==> src/rtl/counter_ctrl_pkg.sv <==
// Shared types and constants for the counter controller slice.
package counter_ctrl_pkg;

  typedef enum logic [1:0] {
    IDLE,
    RUN,
    PAUSED,
    DONE
  } state_e;

  localparam logic MODE_ONESHOT  = 1'b0;
  localparam logic MODE_PERIODIC = 1'b1;

endpackage

==> src/rtl/counter_ctrl_if.sv <==
// Configuration/control/status bundle of counter_ctrl.
interface counter_ctrl_if #(
  parameter int WIDTH = 4,
  parameter int EVW   = 8
);
  logic             cfg_valid;
  logic             cfg_ready;
  logic [WIDTH-1:0] cfg_period;
  logic             cfg_mode;
  logic             start;
  logic             stop;
  logic             pause;
  logic [WIDTH-1:0] cnt;
  logic             busy;
  logic             tick;
  logic             done;
  logic [EVW-1:0]   events;

  modport master (
    output cfg_valid, cfg_period, cfg_mode, start, stop, pause,
    input  cfg_ready, cnt, busy, tick, done, events
  );

  modport slave (
    input  cfg_valid, cfg_period, cfg_mode, start, stop, pause,
    output cfg_ready, cnt, busy, tick, done, events
  );
endinterface

==> src/rtl/counter_ctrl_cnt_core.sv <==
// Modulo counter that wraps to zero after reaching the terminal count.
module cnt_core #(
  parameter int WIDTH = 4
) (
  input  logic             clk,
  input  logic             rst_n,
  input  logic             clr,
  input  logic             en,
  input  logic [WIDTH-1:0] period,
  output logic [WIDTH-1:0] cnt,
  output logic             term
);
  localparam logic [WIDTH-1:0] ONE = WIDTH'(1);

  assign term = (cnt == period);

  always_ff @(posedge clk) begin
    if (!rst_n)      cnt <= '0;
    else if (clr)    cnt <= '0;
    else if (en)     cnt <= term ? '0 : cnt + ONE;
  end
endmodule

==> src/rtl/counter_ctrl.sv <==
// Run/pause/stop controller around cnt_core with wrap tick, one-shot done and event count.
module counter_ctrl
  import counter_ctrl_pkg::*;
#(
  parameter int WIDTH = 4,
  parameter int EVW   = 8
) (
  input logic          clk,
  input logic          rst_n,
  counter_ctrl_if.slave bus
);
  localparam logic [EVW-1:0] EV_ONE = EVW'(1);

  state_e           state_q, state_d;
  logic [WIDTH-1:0] period_q, period_eff;
  logic             mode_q, mode_eff;
  logic             cfg_acc;
  logic             clr, en, term, wrap, ev_clr;
  logic [WIDTH-1:0] cnt;
  logic             tick_q, done_q;
  logic [EVW-1:0]   events_q;

  assign cfg_acc    = bus.cfg_valid && (state_q == IDLE);
  // Same-cycle cfg+start runs with the freshly written values.
  assign period_eff = cfg_acc ? bus.cfg_period : period_q;
  assign mode_eff   = cfg_acc ? bus.cfg_mode   : mode_q;

  always_ff @(posedge clk) begin
    if (!rst_n) begin
      state_q  <= IDLE;
      period_q <= '1;
      mode_q   <= MODE_PERIODIC;
    end else begin
      state_q <= state_d;
      if (cfg_acc) begin
        period_q <= bus.cfg_period;
        mode_q   <= bus.cfg_mode;
      end
    end
  end

  always_comb begin
    state_d = state_q;
    clr     = 1'b0;
    en      = 1'b0;
    wrap    = 1'b0;
    ev_clr  = 1'b0;
    if (bus.stop) begin
      state_d = IDLE;
      clr     = 1'b1;
    end else begin
      unique case (state_q)
        IDLE: if (bus.start) begin
          state_d = RUN;
          clr     = 1'b1;
          ev_clr  = 1'b1;
        end
        RUN: if (bus.pause) begin
          state_d = PAUSED;
        end else begin
          en = 1'b1;
          if (term) begin
            wrap = 1'b1;
            if (mode_eff == MODE_ONESHOT) state_d = DONE;
          end
        end
        PAUSED: if (!bus.pause) state_d = RUN;
        DONE:   state_d = IDLE;
        default: state_d = IDLE;
      endcase
    end
  end

  cnt_core #(.WIDTH(WIDTH)) u_core (
    .clk    (clk),
    .rst_n  (rst_n),
    .clr    (clr),
    .en     (en),
    .period (period_eff),
    .cnt    (cnt),
    .term   (term)
  );

  always_ff @(posedge clk) begin
    if (!rst_n) begin
      tick_q   <= 1'b0;
      done_q   <= 1'b0;
      events_q <= '0;
    end else begin
      tick_q <= wrap;
      done_q <= wrap && (mode_eff == MODE_ONESHOT);
      if (ev_clr)
        events_q <= '0;
      else if (wrap && (events_q != '1))
        events_q <= events_q + EV_ONE;
    end
  end

  assign bus.cnt       = cnt;
  assign bus.busy      = (state_q == RUN) || (state_q == PAUSED);
  assign bus.cfg_ready = (state_q == IDLE);
  assign bus.tick      = tick_q;
  assign bus.done      = done_q;
  assign bus.events    = events_q;
endmodule
==> src/flat_wrapper.sv <==
// flat-port wrapper written by rule: the top's interface ports become plain ports
module counter_ctrl_flat import counter_ctrl_pkg::*;
#(
  parameter int WIDTH = 4,
  parameter int EVW   = 8
)
  (clk, rst_n, bus_cfg_valid, bus_cfg_period, bus_cfg_mode, bus_start, bus_stop, bus_pause, bus_cfg_ready, bus_cnt, bus_busy, bus_tick, bus_done, bus_events);
  counter_ctrl_if #(.WIDTH(WIDTH), .EVW(EVW)) bus_i ();
  input logic clk;
  input logic rst_n;
  input wire logic [$bits(bus_i.cfg_valid)-1:0] bus_cfg_valid;
  input wire logic [$bits(bus_i.cfg_period)-1:0] bus_cfg_period;
  input wire logic [$bits(bus_i.cfg_mode)-1:0] bus_cfg_mode;
  input wire logic [$bits(bus_i.start)-1:0] bus_start;
  input wire logic [$bits(bus_i.stop)-1:0] bus_stop;
  input wire logic [$bits(bus_i.pause)-1:0] bus_pause;
  output wire logic [$bits(bus_i.cfg_ready)-1:0] bus_cfg_ready;
  output wire logic [$bits(bus_i.cnt)-1:0] bus_cnt;
  output wire logic [$bits(bus_i.busy)-1:0] bus_busy;
  output wire logic [$bits(bus_i.tick)-1:0] bus_tick;
  output wire logic [$bits(bus_i.done)-1:0] bus_done;
  output wire logic [$bits(bus_i.events)-1:0] bus_events;
  assign bus_i.cfg_valid = bus_cfg_valid;
  assign bus_i.cfg_period = bus_cfg_period;
  assign bus_i.cfg_mode = bus_cfg_mode;
  assign bus_i.start = bus_start;
  assign bus_i.stop = bus_stop;
  assign bus_i.pause = bus_pause;
  assign bus_cfg_ready = bus_i.cfg_ready;
  assign bus_cnt = bus_i.cnt;
  assign bus_busy = bus_i.busy;
  assign bus_tick = bus_i.tick;
  assign bus_done = bus_i.done;
  assign bus_events = bus_i.events;
  counter_ctrl #(.WIDTH(WIDTH), .EVW(EVW)) u_core (.clk(clk), .rst_n(rst_n), .bus(bus_i));
endmodule
==> config.mk <==
export PLATFORM = ihp-sg13g2
export DESIGN_NAME = counter_ctrl_flat
export DESIGN_NICKNAME = d
export VERILOG_FILES = /design/src/rtl/counter_ctrl_pkg.sv /design/src/rtl/counter_ctrl_if.sv /design/src/rtl/counter_ctrl_cnt_core.sv /design/src/rtl/counter_ctrl.sv /design/src/flat_wrapper.sv
export SDC_FILE = /design/constraint.sdc
export NUM_CORES = 1
export LEC_CHECK = 0
export ABC_AREA = 1
export ABC_CLOCK_PERIOD_IN_PS = 3000
export CELL_PAD_IN_SITES_DETAIL_PLACEMENT = 1
export CELL_PAD_IN_SITES_GLOBAL_PLACEMENT = 2
export CORE_MARGIN = 20
export CORE_UTILIZATION = 43
export CTS_BUF_LIST = sg13g2_buf_4 sg13g2_buf_8
export CTS_CLUSTER_SIZE = 7
export DETAILED_ROUTE_END_ITERATION = 7
export DONT_BUFFER_PORTS = 1
export GPL_TIMING_DRIVEN = 0
export PLACE_DENSITY_LB_ADDON = 0.1
export SKIP_LAST_GASP = 1
export SYNTH_ARGS = -nofsm -noshare
export SYNTH_HDL_FRONTEND = slang
export SYNTH_SLANG_ARGS = --single-unit
==> constraint.sdc <==
create_clock -name clk -period 3 [get_ports clk]
set_input_delay 0.6 -clock clk [delete_from_list [all_inputs] [get_ports clk]]
set_output_delay 0.6 -clock clk [all_outputs]
set_load 0.01 [all_outputs]
==> impl_metrics.env, run 1 <==
export IMPL_syn2layout_area_growth_pct=11.4
export IMPL_insertion_delay_ps=190
export IMPL_mostFrequentLayoutCells="nand2_1, dfrbpq_1, tiehi"
export IMPL_hold_violations=0
export IMPL_hold_path_startpoint="u_core.period_q[1]"
export IMPL_final_common_cell="nand2_1"
export IMPL_num_nets_final=177
export IMPL_die_x_um=109
export IMPL_vias=854
export IMPL_reg2reg_from="u_core.state_q[1]"
export IMPL_seq_area_frac_synth=0.502
export IMPL_synth_cell_types=21
export IMPL_synthSimpleGateAreaFrac=0.318
export IMPL_slew_viol_final=0
export IMPL_drv_fanout=0
export IMPL_endpoint_kind="register"
export IMPL_grt_usage=0.0459
export IMPL_cts_root_buf="buf_4"
export IMPL_reg2reg_to="u_core.bus.events[4]"
export IMPL_slew_headroom=0.906
export IMPL_finalSetupTns_ps=0
export IMPL_antenna_cells=0
export IMPL_maxCapViolCount=0
export IMPL_p_leak_uw=0.122
export IMPL_outcome="finished clean"
export IMPL_vias_per_cell=5.11
export IMPL_htree_levels=2
export IMPL_path_max_fanout=9
export IMPL_fin_skew_ps=3.29
export IMPL_cts_resized=0
export IMPL_first_global_vias=894
export IMPL_fin_crit_sh=0.549
export IMPL_n_fill_cell=327
export IMPL_drive_gt1_frac=0.0958
export IMPL_core_mm2=0.00441
export IMPL_synth_comb_area_leader="simple AND/OR/NAND/NOR gates"
export IMPL_synthXorXnorAreaFrac=0.0638
export IMPL_numCtsBuffers=5
export IMPL_setup_viol=0
export IMPL_power_density_mw_per_mm2=242
export IMPL_wl_per_cell_um=22.5
export IMPL_hold_buffers=0
export IMPL_r2r_setup_slack_ps=1350
export IMPL_firstDrtPassIters=3
export IMPL_avgSynthCellArea_um2=14.7
export IMPL_routed_wl_um=3750
export IMPL_synth_mux_area_frac=0
export IMPL_critPathKind="reg -> reg"
export IMPL_clock_path_buffers=2
export IMPL_rr_worst_depth=12
export IMPL_mappedNetlistArea_mm2=0.00205
export IMPL_grt_max_degree=10
export IMPL_hpwlAfterDp_um=3120
export IMPL_num_tap_cells=0
export IMPL_fin_crit_ps=1650
export IMPL_worst_slew_pin_slew_ps=235
export IMPL_synth_compound_area_share=0.0673
export IMPL_max_freq_ghz=0.607
export IMPL_overflow=0
export IMPL_clock_sinks=21
export IMPL_drc=0
export IMPL_grt_pass1_wl_um=5930
export IMPL_ys_seq_elements=21
export IMPL_gp_congestion=0.528
export IMPL_holdCritPathClass="reg -> reg"
export IMPL_clkTransAtPathRegs_ps=40
export IMPL_die_h_um=109
export IMPL_initial_core_util=0.464
export IMPL_cts_setup_buffers=0
export IMPL_startpoint="u_core.state_q[1]"
export IMPL_io_buffers=0
export IMPL_peakVddDrop_mv=1.20
export IMPL_crit_path_start_kind="register"
export IMPL_min_path_cells=2
export IMPL_crit_required_ps=3080
export IMPL_arrival_ps=1730
export IMPL_floorplan_rows=17
export IMPL_ant_nets=0
export IMPL_finalNonFillerCells=167
export IMPL_final_util=0.517
export IMPL_dp_cells=159
export IMPL_antenna_found_initial=0
export IMPL_die_area_mm2=0.0119
export IMPL_io_pins=27
export IMPL_drt_iter0_drc=16
export IMPL_hold_end="u_core.period_q[1]"
export IMPL_rsz0062_at_grt="false"
export IMPL_total_power_uw=552
export IMPL_cts_tree="built"
export IMPL_syn_inst=139
export IMPL_synth_warning_count=1
==> power by group <==
| part | total, uW | switching, uW | internal [uW] |
|---|---|---|---|
| Sequential | 381 | 2.50 | 379 |
| Clock | 134 | 69.4 | 64.5 |
| Combinational | 36.6 | 24.3 | 12.2 |
| Total | 552 | 96.2 | 456 |
==> cell usage after synthesis (all sizes together) <==
| library cell | count | area [um2] |
|---|---|---|
| nand2b | 3 | 38.1 |
| a22oi | 1 | 10.8 |
| and2 | 1 | 9.07 |
| xnor2 | 7 | 102 |
| inv | 17 | 92.5 |
| tiehi | 1 | 7.26 |
| xor2 | 2 | 29.0 |
| a21oi | 9 | 81.6 |
| dfrbpq | 21 | 1030 |
| nor3 | 2 | 18.1 |
| nor2b | 5 | 49.0 |
| and3 | 1 | 12.7 |
| nor2 | 16 | 127 |
| nand2 | 33 | 258 |
| o21ai | 5 | 45.4 |
| nand3b | 1 | 12.7 |
| nand3 | 14 | 127 |
==> through the flow <==
step / hold WS [ps] / setup WS (ps) / instance area (um2)
6_report: 315 / 1350 / 2280
5_1_grt: 350 / 1130 / 2280
4_1_cts: 320 / 1320 / 2280
3_5_place_dp: 308 / 1270 / 2190
3_3_place_gp: 298 / 1280 / 2190
2_1_floorplan: 290 / 1510 / 2190
==> layout make-up <==
| class | instances | area [um2] | area share |
|---|---|---|---|
| inverter | 17 | 92.5 | 0.0405 |
| sequential | 21 | 1030 | 0.451 |
| tie | 21 | 152 | 0.0668 |
| multi-input combinational | 100 | 920 | 0.403 |
| clock buffer | 5 | 72.6 | 0.0318 |
| clock inverter | 3 | 16.3 | 0.00715 |
==> logic make-up (layout without fill, tap and decap cells) <==
| group | Yosys count | count (layout) |
|---|---|---|
| AND/OR/NAND/NOR | 76 | 76 |
| XOR/XNOR | 9 | 9 |
| flip-flops | 21 | 21 |
| other | 1 | 21 |
| buffers and inverters | 17 | 25 |
| AO/OA/AOI/OAI | 15 | 15 |
==> worst max-delay path by stage <==
stage / endpoint / slack [ps] / cells after the start
after floorplan: u_core.bus.events[1] / 1510 / 10
after global placement: u_core.bus.events[0] / 1280 / 10
after detailed placement: u_core.bus.events[4] / 1270 / 11
after CTS: u_core.bus.events[4] / 1320 / 12
after global routing: u_core.bus.events[3] / 1130 / 11
final: u_core.bus.events[4] / 1350 / 12
==> layer usage <==
layer   part of all wire  vias to the layer above  GRT usage  routed length, um
Metal5                 0                        -          0                  0
Metal4            0.0035                        0          0                 13
Metal3              0.39                        2     0.0628               1480
Metal2              0.60                      360      0.130               2260
Metal1                 -                      492          -                  -
==> worst max-delay path: stages, from the launching register on <==
cell and delay [ps]:
dfrbpq_1 230, nor2_2 220, nand2_2 200, nand2b_2 70
nand2_2 50, nand2_1 40, nand2_1 70, nor2_2 70
nand3_1 200, inv_1 100, nand2_2 110, o21ai_1 120
nor2_1 50
==> flip-flops by register name (all words and copies together) (netlist names) <==
name and flops:
u_core.state_q 2, u_core.bus.tick 1, u_core.period_q 4, u_core.u_core.cnt 4
u_core.bus.events 8, u_core.mode_q 1, u_core.bus.done 1
Note: power is estimated with default switching activity, not from simulation.
==> run 2, diff against run 1 <==
--- a/config.mk
+++ b/config.mk
@@ -6,11 +6,11 @@
 export NUM_CORES = 1
 export LEC_CHECK = 0
 export ABC_AREA = 1
-export ABC_CLOCK_PERIOD_IN_PS = 3000
+export ABC_CLOCK_PERIOD_IN_PS = 1550
 export CELL_PAD_IN_SITES_DETAIL_PLACEMENT = 1
 export CELL_PAD_IN_SITES_GLOBAL_PLACEMENT = 2
 export CORE_MARGIN = 20
-export CORE_UTILIZATION = 43
+export CORE_UTILIZATION = 39
 export CTS_BUF_LIST = sg13g2_buf_4 sg13g2_buf_8
 export CTS_CLUSTER_SIZE = 7
 export DETAILED_ROUTE_END_ITERATION = 7
==> constraint.sdc (replaced) <==
create_clock -name clk -period 1.55 [get_ports clk]
set_input_delay 0.31 -clock clk [delete_from_list [all_inputs] [get_ports clk]]
set_output_delay 0.31 -clock clk [all_outputs]
set_load 0.01 [all_outputs]
==> impl_metrics.env, run 2 (synthesis gave the netlist of run 1 again) <==
export IMPL_grt_pass1_wl_um=5980
export IMPL_antenna_found_initial=0
export IMPL_reg2reg_from="u_core.state_q[1]"
export IMPL_io_pins=27
export IMPL_clock_sinks=21
export IMPL_cpPeakStageDelay_ps=210
export IMPL_endpoint_kind="register"
export IMPL_path_buf_inv=2
export IMPL_finalSetupTns_ps=0
export IMPL_multi_input_area_um2=947
export IMPL_mostFrequentLayoutCells="nand2_1, tiehi, inv_1"
export IMPL_fin_crit_ps=1470
export IMPL_max_freq_ghz=0.681
export IMPL_fin_skew_ps=2.96
export IMPL_crit_path_start_kind="register"
export IMPL_ant_nets=0
export IMPL_grt_usage=0.0441
export IMPL_holdCritPathClass="in -> reg"
export IMPL_numCtsBuffers=5
export IMPL_rsz0062_at_grt="true"
export IMPL_n_fill_cell=355
export IMPL_cts_root_buf="buf_4"
export IMPL_insertion_delay_ps=190
export IMPL_wl_per_cell_um=20.9
export IMPL_grt_max_degree=8
export IMPL_num_nets_final=191
export IMPL_power_density_mw_per_mm2=438
export IMPL_syn2layout_area_growth_pct=18.8
export IMPL_slew_headroom=0.914
export IMPL_finalNonFillerCells=181
export IMPL_overflow=0
export IMPL_die_area_mm2=0.0127
export IMPL_clock_path_buffers=2
export IMPL_setup_viol=0
export IMPL_worst_slew_pin_slew_ps=216
export IMPL_hold_buffers=0
export IMPL_num_tap_cells=0
export IMPL_drv_fanout=0
export IMPL_initial_core_util=0.418
export IMPL_critPathKind="reg -> reg"
export IMPL_die_h_um=112
export IMPL_cts_tree="built"
export IMPL_floorplan_rows=18
export IMPL_die_x_um=112
export IMPL_p_leak_uw=0.145
export IMPL_firstDrtPassIters=3
export IMPL_first_global_vias=965
export IMPL_peakVddDrop_mv=2.32
export IMPL_largest_register_ffs=8
export IMPL_routed_wl_um=3780
export IMPL_slowest_stage="dfrbpq_2"
export IMPL_fin_crit_sh=0.947
export IMPL_clkTransAtPathRegs_ps=40
export IMPL_drt_iter0_drc=32
export IMPL_hold_violations=0
export IMPL_drive_gt1_frac=0.144
export IMPL_critical_path_top_delay_family="simple AND/OR/NAND/NOR gates"
export IMPL_final_common_cell="nand2_1"
export IMPL_vias_per_cell=5.02
export IMPL_arrival_ps=1530
export IMPL_outcome="finished clean"
export IMPL_whs_ps=183
export IMPL_htree_levels=2
export IMPL_hpwlAfterDp_um=2990
export IMPL_gp_congestion=0.473
export IMPL_crit_required_ps=1610
export IMPL_io_buffers=0
export IMPL_final_seq_area_mm2=0.00103
export IMPL_vias=909
export IMPL_slew_viol_final=0
export IMPL_hold_path_startpoint="rst_n"
export IMPL_startpoint="u_core.state_q[1]"
export IMPL_dp_cells=159
export IMPL_antenna_cells=0
export IMPL_drc=0
export IMPL_maxCapViolCount=0
export IMPL_path_max_fanout=7
export IMPL_cp_cell_sequence="nor2_2 -> nand2_2 -> nand2b_2 -> nand2_2 -> xnor2_1 -> nor2_2 -> nand3_1 -> buf_1 -> nor2b_2 -> buf_8 -> nand2_1 -> a21oi_1"
export IMPL_core_mm2=0.00490
-- run 2: path summary, 6_finish.rpt --
check	to	slack (ps)	depth (start not counted)
min	u_core.period_q[2]	180	1
max reg2reg	u_core.bus.events[5]	80	12
max	u_core.bus.events[5]	80	12
min reg2reg	u_core.period_q[1]	320	2
-- run 2: area by class of cell --
cell class	instances	area share
sequential	21	0.424
multi-input combinational	101	0.389
tie	21	0.0626
timing repair buffer	13	0.0492
inverter	17	0.0380
clock buffer	5	0.0298
clock inverter	3	0.00671
-- run 2: report_power, final --
part           internal, uW  switching [uW]
Clock                   125             124
Combinational          28.4            48.7
Sequential              735            4.12
-- run 2: per-stage QoR --
stage | total power [uW] | area, um2 | util | setup slack [ps]
2_1_floorplan | 802 | 2190 | - | 242
3_3_place_gp | 814 | 2190 | 0.448 | -71.7
3_5_place_dp | 817 | 2190 | 0.448 | -123
4_1_cts | 1070 | 2340 | 0.477 | 19.2
5_1_grt | 1110 | 2430 | 0.497 | -45.7
6_report | 1060 | 2430 | 0.497 | 81.6
-- run 2: worst reg2reg max path, delay by kind of cell, from the launching register on --
family | cells | stage delay (ps)
AND/OR/NAND/NOR | 8 | 750
flip-flops | 1 | 210
buffers and inverters | 2 | 200
XOR/XNOR | 1 | 110
AO/OA/AOI/OAI | 1 | 70
-- run 2: per-layer routing --
metal / track usage / wire length (um) / part of all wire
Metal5: 0 / 0 / 0
Metal3: 0.0649 / 1540 / 0.41
Metal4: 0 / 3 / 0.00079
Metal2: 0.118 / 2240 / 0.59
-- run 2: repair_timing --
action / CTS / global route
resized for setup: 2 / 6
setup buffers: 4 / 9
setup endpoints to repair: 7 / 10
cloned: 1 / 0
pin swaps: 4 / 7
==> run 3, diff against run 2 <==
--- a/config.mk
+++ b/config.mk
@@ -6,18 +6,18 @@
 export NUM_CORES = 1
 export LEC_CHECK = 0
 export ABC_AREA = 1
-export ABC_CLOCK_PERIOD_IN_PS = 1550
+export BUFFER_PORTS_ARGS = -buffer_cell sg13g2_buf_2
 export CELL_PAD_IN_SITES_DETAIL_PLACEMENT = 1
 export CELL_PAD_IN_SITES_GLOBAL_PLACEMENT = 2
 export CORE_MARGIN = 20
-export CORE_UTILIZATION = 39
+export CORE_UTILIZATION = 36
 export CTS_BUF_LIST = sg13g2_buf_4 sg13g2_buf_8
 export CTS_CLUSTER_SIZE = 7
 export DETAILED_ROUTE_END_ITERATION = 7
-export DONT_BUFFER_PORTS = 1
 export GPL_TIMING_DRIVEN = 0
 export PLACE_DENSITY_LB_ADDON = 0.1
 export SKIP_LAST_GASP = 1
 export SYNTH_ARGS = -nofsm -noshare
 export SYNTH_HDL_FRONTEND = slang
+export SYNTH_HIERARCHICAL = 1
 export SYNTH_SLANG_ARGS = --single-unit
==> impl_metrics.env, run 3 <==
export IMPL_outcome="finished clean"
export IMPL_holdCritPathClass="reg -> reg"
export IMPL_largest_register_ffs=8
export IMPL_io_buffers=26
export IMPL_synthTopCellsByArea="dfrbpq_1, xnor2_1, nand2_1"
export IMPL_crit_required_ps=1630
export IMPL_arrival_ps=1620
export IMPL_seq_area_frac_synth=0.495
export IMPL_syn_inst=133
export IMPL_floorplan_rows=19
export IMPL_drv_fanout=0
export IMPL_maxCapViolCount=0
export IMPL_rsz0062_at_grt="true"
export IMPL_final_cell_area_mm2=0.00272
export IMPL_core_mm2=0.00541
export IMPL_clock_sinks=21
export IMPL_max_freq_ghz=0.653
export IMPL_final_seq_area_mm2=0.00103
export IMPL_antenna_cells=0
export IMPL_grt_pass1_wl_um=6550
export IMPL_grt_usage=0.0438
export IMPL_synth_cell_types=22
export IMPL_fin_crit_ps=1530
export IMPL_mostFrequentLayoutCells="buf_2, tiehi, dfrbpq_1"
export IMPL_numCtsBuffers=5
export IMPL_first_global_vias=1048
export IMPL_endpoint_kind="register"
export IMPL_avgSynthCellArea_um2=15.6
export IMPL_reg2reg_from="u_core/state_q[1]"
export IMPL_die_x_um=116
export IMPL_routed_wl_um=4150
export IMPL_r2r_setup_slack_ps=20
export IMPL_grt_max_degree=9
export IMPL_wl_per_cell_um=20.5
export IMPL_insertion_delay_ps=200
export IMPL_mappedNetlistArea_mm2=0.00208
export IMPL_startpoint="u_core/state_q[1]"
export IMPL_cts_root_buf="buf_4"
export IMPL_setup_viol=0
export IMPL_clkTransAtPathRegs_ps=50
export IMPL_die_area_mm2=0.0134
export IMPL_synth_top_area_cell="dfrbpq_1"
export IMPL_ant_nets=0
export IMPL_min_path_cells=2
export IMPL_vias=996
export IMPL_reg2reg_to="u_core/bus.events[4]"
export IMPL_vias_per_cell=4.93
export IMPL_slew_headroom=0.888
export IMPL_synth_common_cells="dfrbpq_1, nand2_1, nor2_1"
export IMPL_worst_slew_pin_slew_ps=281
export IMPL_p_leak_uw=0.160
export IMPL_gp_congestion=0.493
export IMPL_initial_core_util=0.384
export IMPL_cpPeakStageDelay_ps=190
export IMPL_num_nets_final=212
export IMPL_crit_path_start_kind="register"
export IMPL_cts_tree="built"
export IMPL_final_util=0.502
export IMPL_clock_path_buffers=2
export IMPL_peakVddDrop_mv=2.97
export IMPL_final_common_cell="buf_2"
export IMPL_synth_warning_count=5
export IMPL_drive_gt1_frac=0.252
export IMPL_syn2layout_area_growth_pct=30.7
export IMPL_ys_seq_elements=21
export IMPL_fin_crit_sh=0.988
export IMPL_hold_buffers=0
export IMPL_drc=0
export IMPL_multi_input_area_um2=940
export IMPL_crit_path_end="u_core/bus.events[4]"
export IMPL_critPathKind="reg -> reg"
export IMPL_firstDrtPassIters=4
export IMPL_n_fill_cell=396
export IMPL_antenna_found_initial=0
export IMPL_io_pins=27
export IMPL_overflow=0
export IMPL_cp_cell_sequence="nor2_2 -> nand2_2 -> mux2_1 -> xnor2_1 -> nand2_2 -> nor2_2 -> inv_2 -> nor3_2 -> buf_8 -> buf_16 -> buf_1 -> nand3_1 -> nand2_1 -> nor2_1"
export IMPL_slowest_stage="dfrbpq_2"
export IMPL_fin_skew_ps=4.76
export IMPL_yosysMostFrequentCell="dfrbpq_1"
export IMPL_num_tap_cells=0
export IMPL_hpwlAfterDp_um=3240
export IMPL_synth_top_area_share=0.495
export IMPL_htree_levels=2
export IMPL_rr_worst_depth=14
export IMPL_power_density_mw_per_mm2=395
export IMPL_dpl_cell_area_mm2=0.00247
export IMPL_synthFlopType="dfrbpq_1"
export IMPL_hold_violations=0
export IMPL_die_h_um=116
export IMPL_drt_iter0_drc=37
export IMPL_slew_viol_final=0
export IMPL_path_max_fanout=8
-- run 3: metrics by stage --
| stage | setup TNS [ps] | instances | worst slack, ps | hold slack (ps) | power [uW] |
|---|---|---|---|---|---|
| 3_3_place_gp | -935 | 178 | -152 | 301 | 810 |
| 5_1_grt | -614 | 202 | -109 | 317 | 1120 |
| 6_report | 0 | 202 | 17.9 | 311 | 1070 |
| 4_1_cts | -8.60 | 200 | -8.60 | 321 | 1080 |
| 3_5_place_dp | -2860 | 180 | -396 | 309 | 813 |
| 2_1_floorplan | 0 | 152 | 69.1 | 308 | 788 |
-- run 3: area by class of cell --
type                            instances  share of cell area
Timing Repair Buffer                   42               0.144
Sequential cell                        21               0.380
Clock buffer                            5              0.0267
Tie cell                               21              0.0561
Multi-Input combinational cell         95               0.346
Buffer                                  2              0.0120
Inverter                               13              0.0287
Clock inverter                          3             0.00601
-- run 3: worst max-delay path, delay by kind of cell, from the launching register on --
kind / cells / cell delay [ps]
mux: 1 / 190
xor+xnor: 1 / 100
simple gates: 8 / 650
buf+inv: 4 / 280
flops: 1 / 190
-- run 3: kinds of logic after synthesis --
| family | after synthesis | share of synthesized area |
|---|---|---|
| XOR/XNOR | 11 | 0.0769 |
| multiplexers | 4 | 0.0349 |
| AND/OR/NAND/NOR | 71 | 0.294 |
| other | 2 | 0.00699 |
| flip-flops | 21 | 0.495 |
| AO/OA/AOI/OAI | 9 | 0.0393 |
| buffers and inverters | 15 | 0.0524 |
-- run 3: how the worst min path moves through the flow --
stage | from | to
final | u_core/bus.events[7] | u_core/bus.events[7]
after global routing | bus_pause | u_core/state_q[1]
after CTS | u_core/bus.events[7] | u_core/bus.events[7]
after detailed placement | u_core/bus.events[7] | u_core/bus.events[7]
after global placement | u_core/bus.events[7] | u_core/bus.events[7]
after floorplan | u_core/bus.events[7] | u_core/bus.events[7]
-- run 3: layer usage --
layer / global-route usage / wire length [um] / vias up
Metal1: - / - / 556
Metal2: 0.124 / 2480 / 436
Metal3: 0.0596 / 1660 / 4
Metal4: 0 / 10 / 0
Metal5: 0 / 0 / -
-- run 3: power breakdown --
part	internal [uW]	total (uW)	switching, uW
logic	35.8	78.3	42.5
registers	731	734	2.29
clock network	125	261	136
total	892	1070	181
-- run 3: what timing repair did --
item / CTS / global route
resized for setup: 8 / 4
endpoints found under the setup margin: 10 / 8
setup buffers: 12 / 3
endpoints found under the hold margin: 0 / 0
pin swaps: 7 / 11
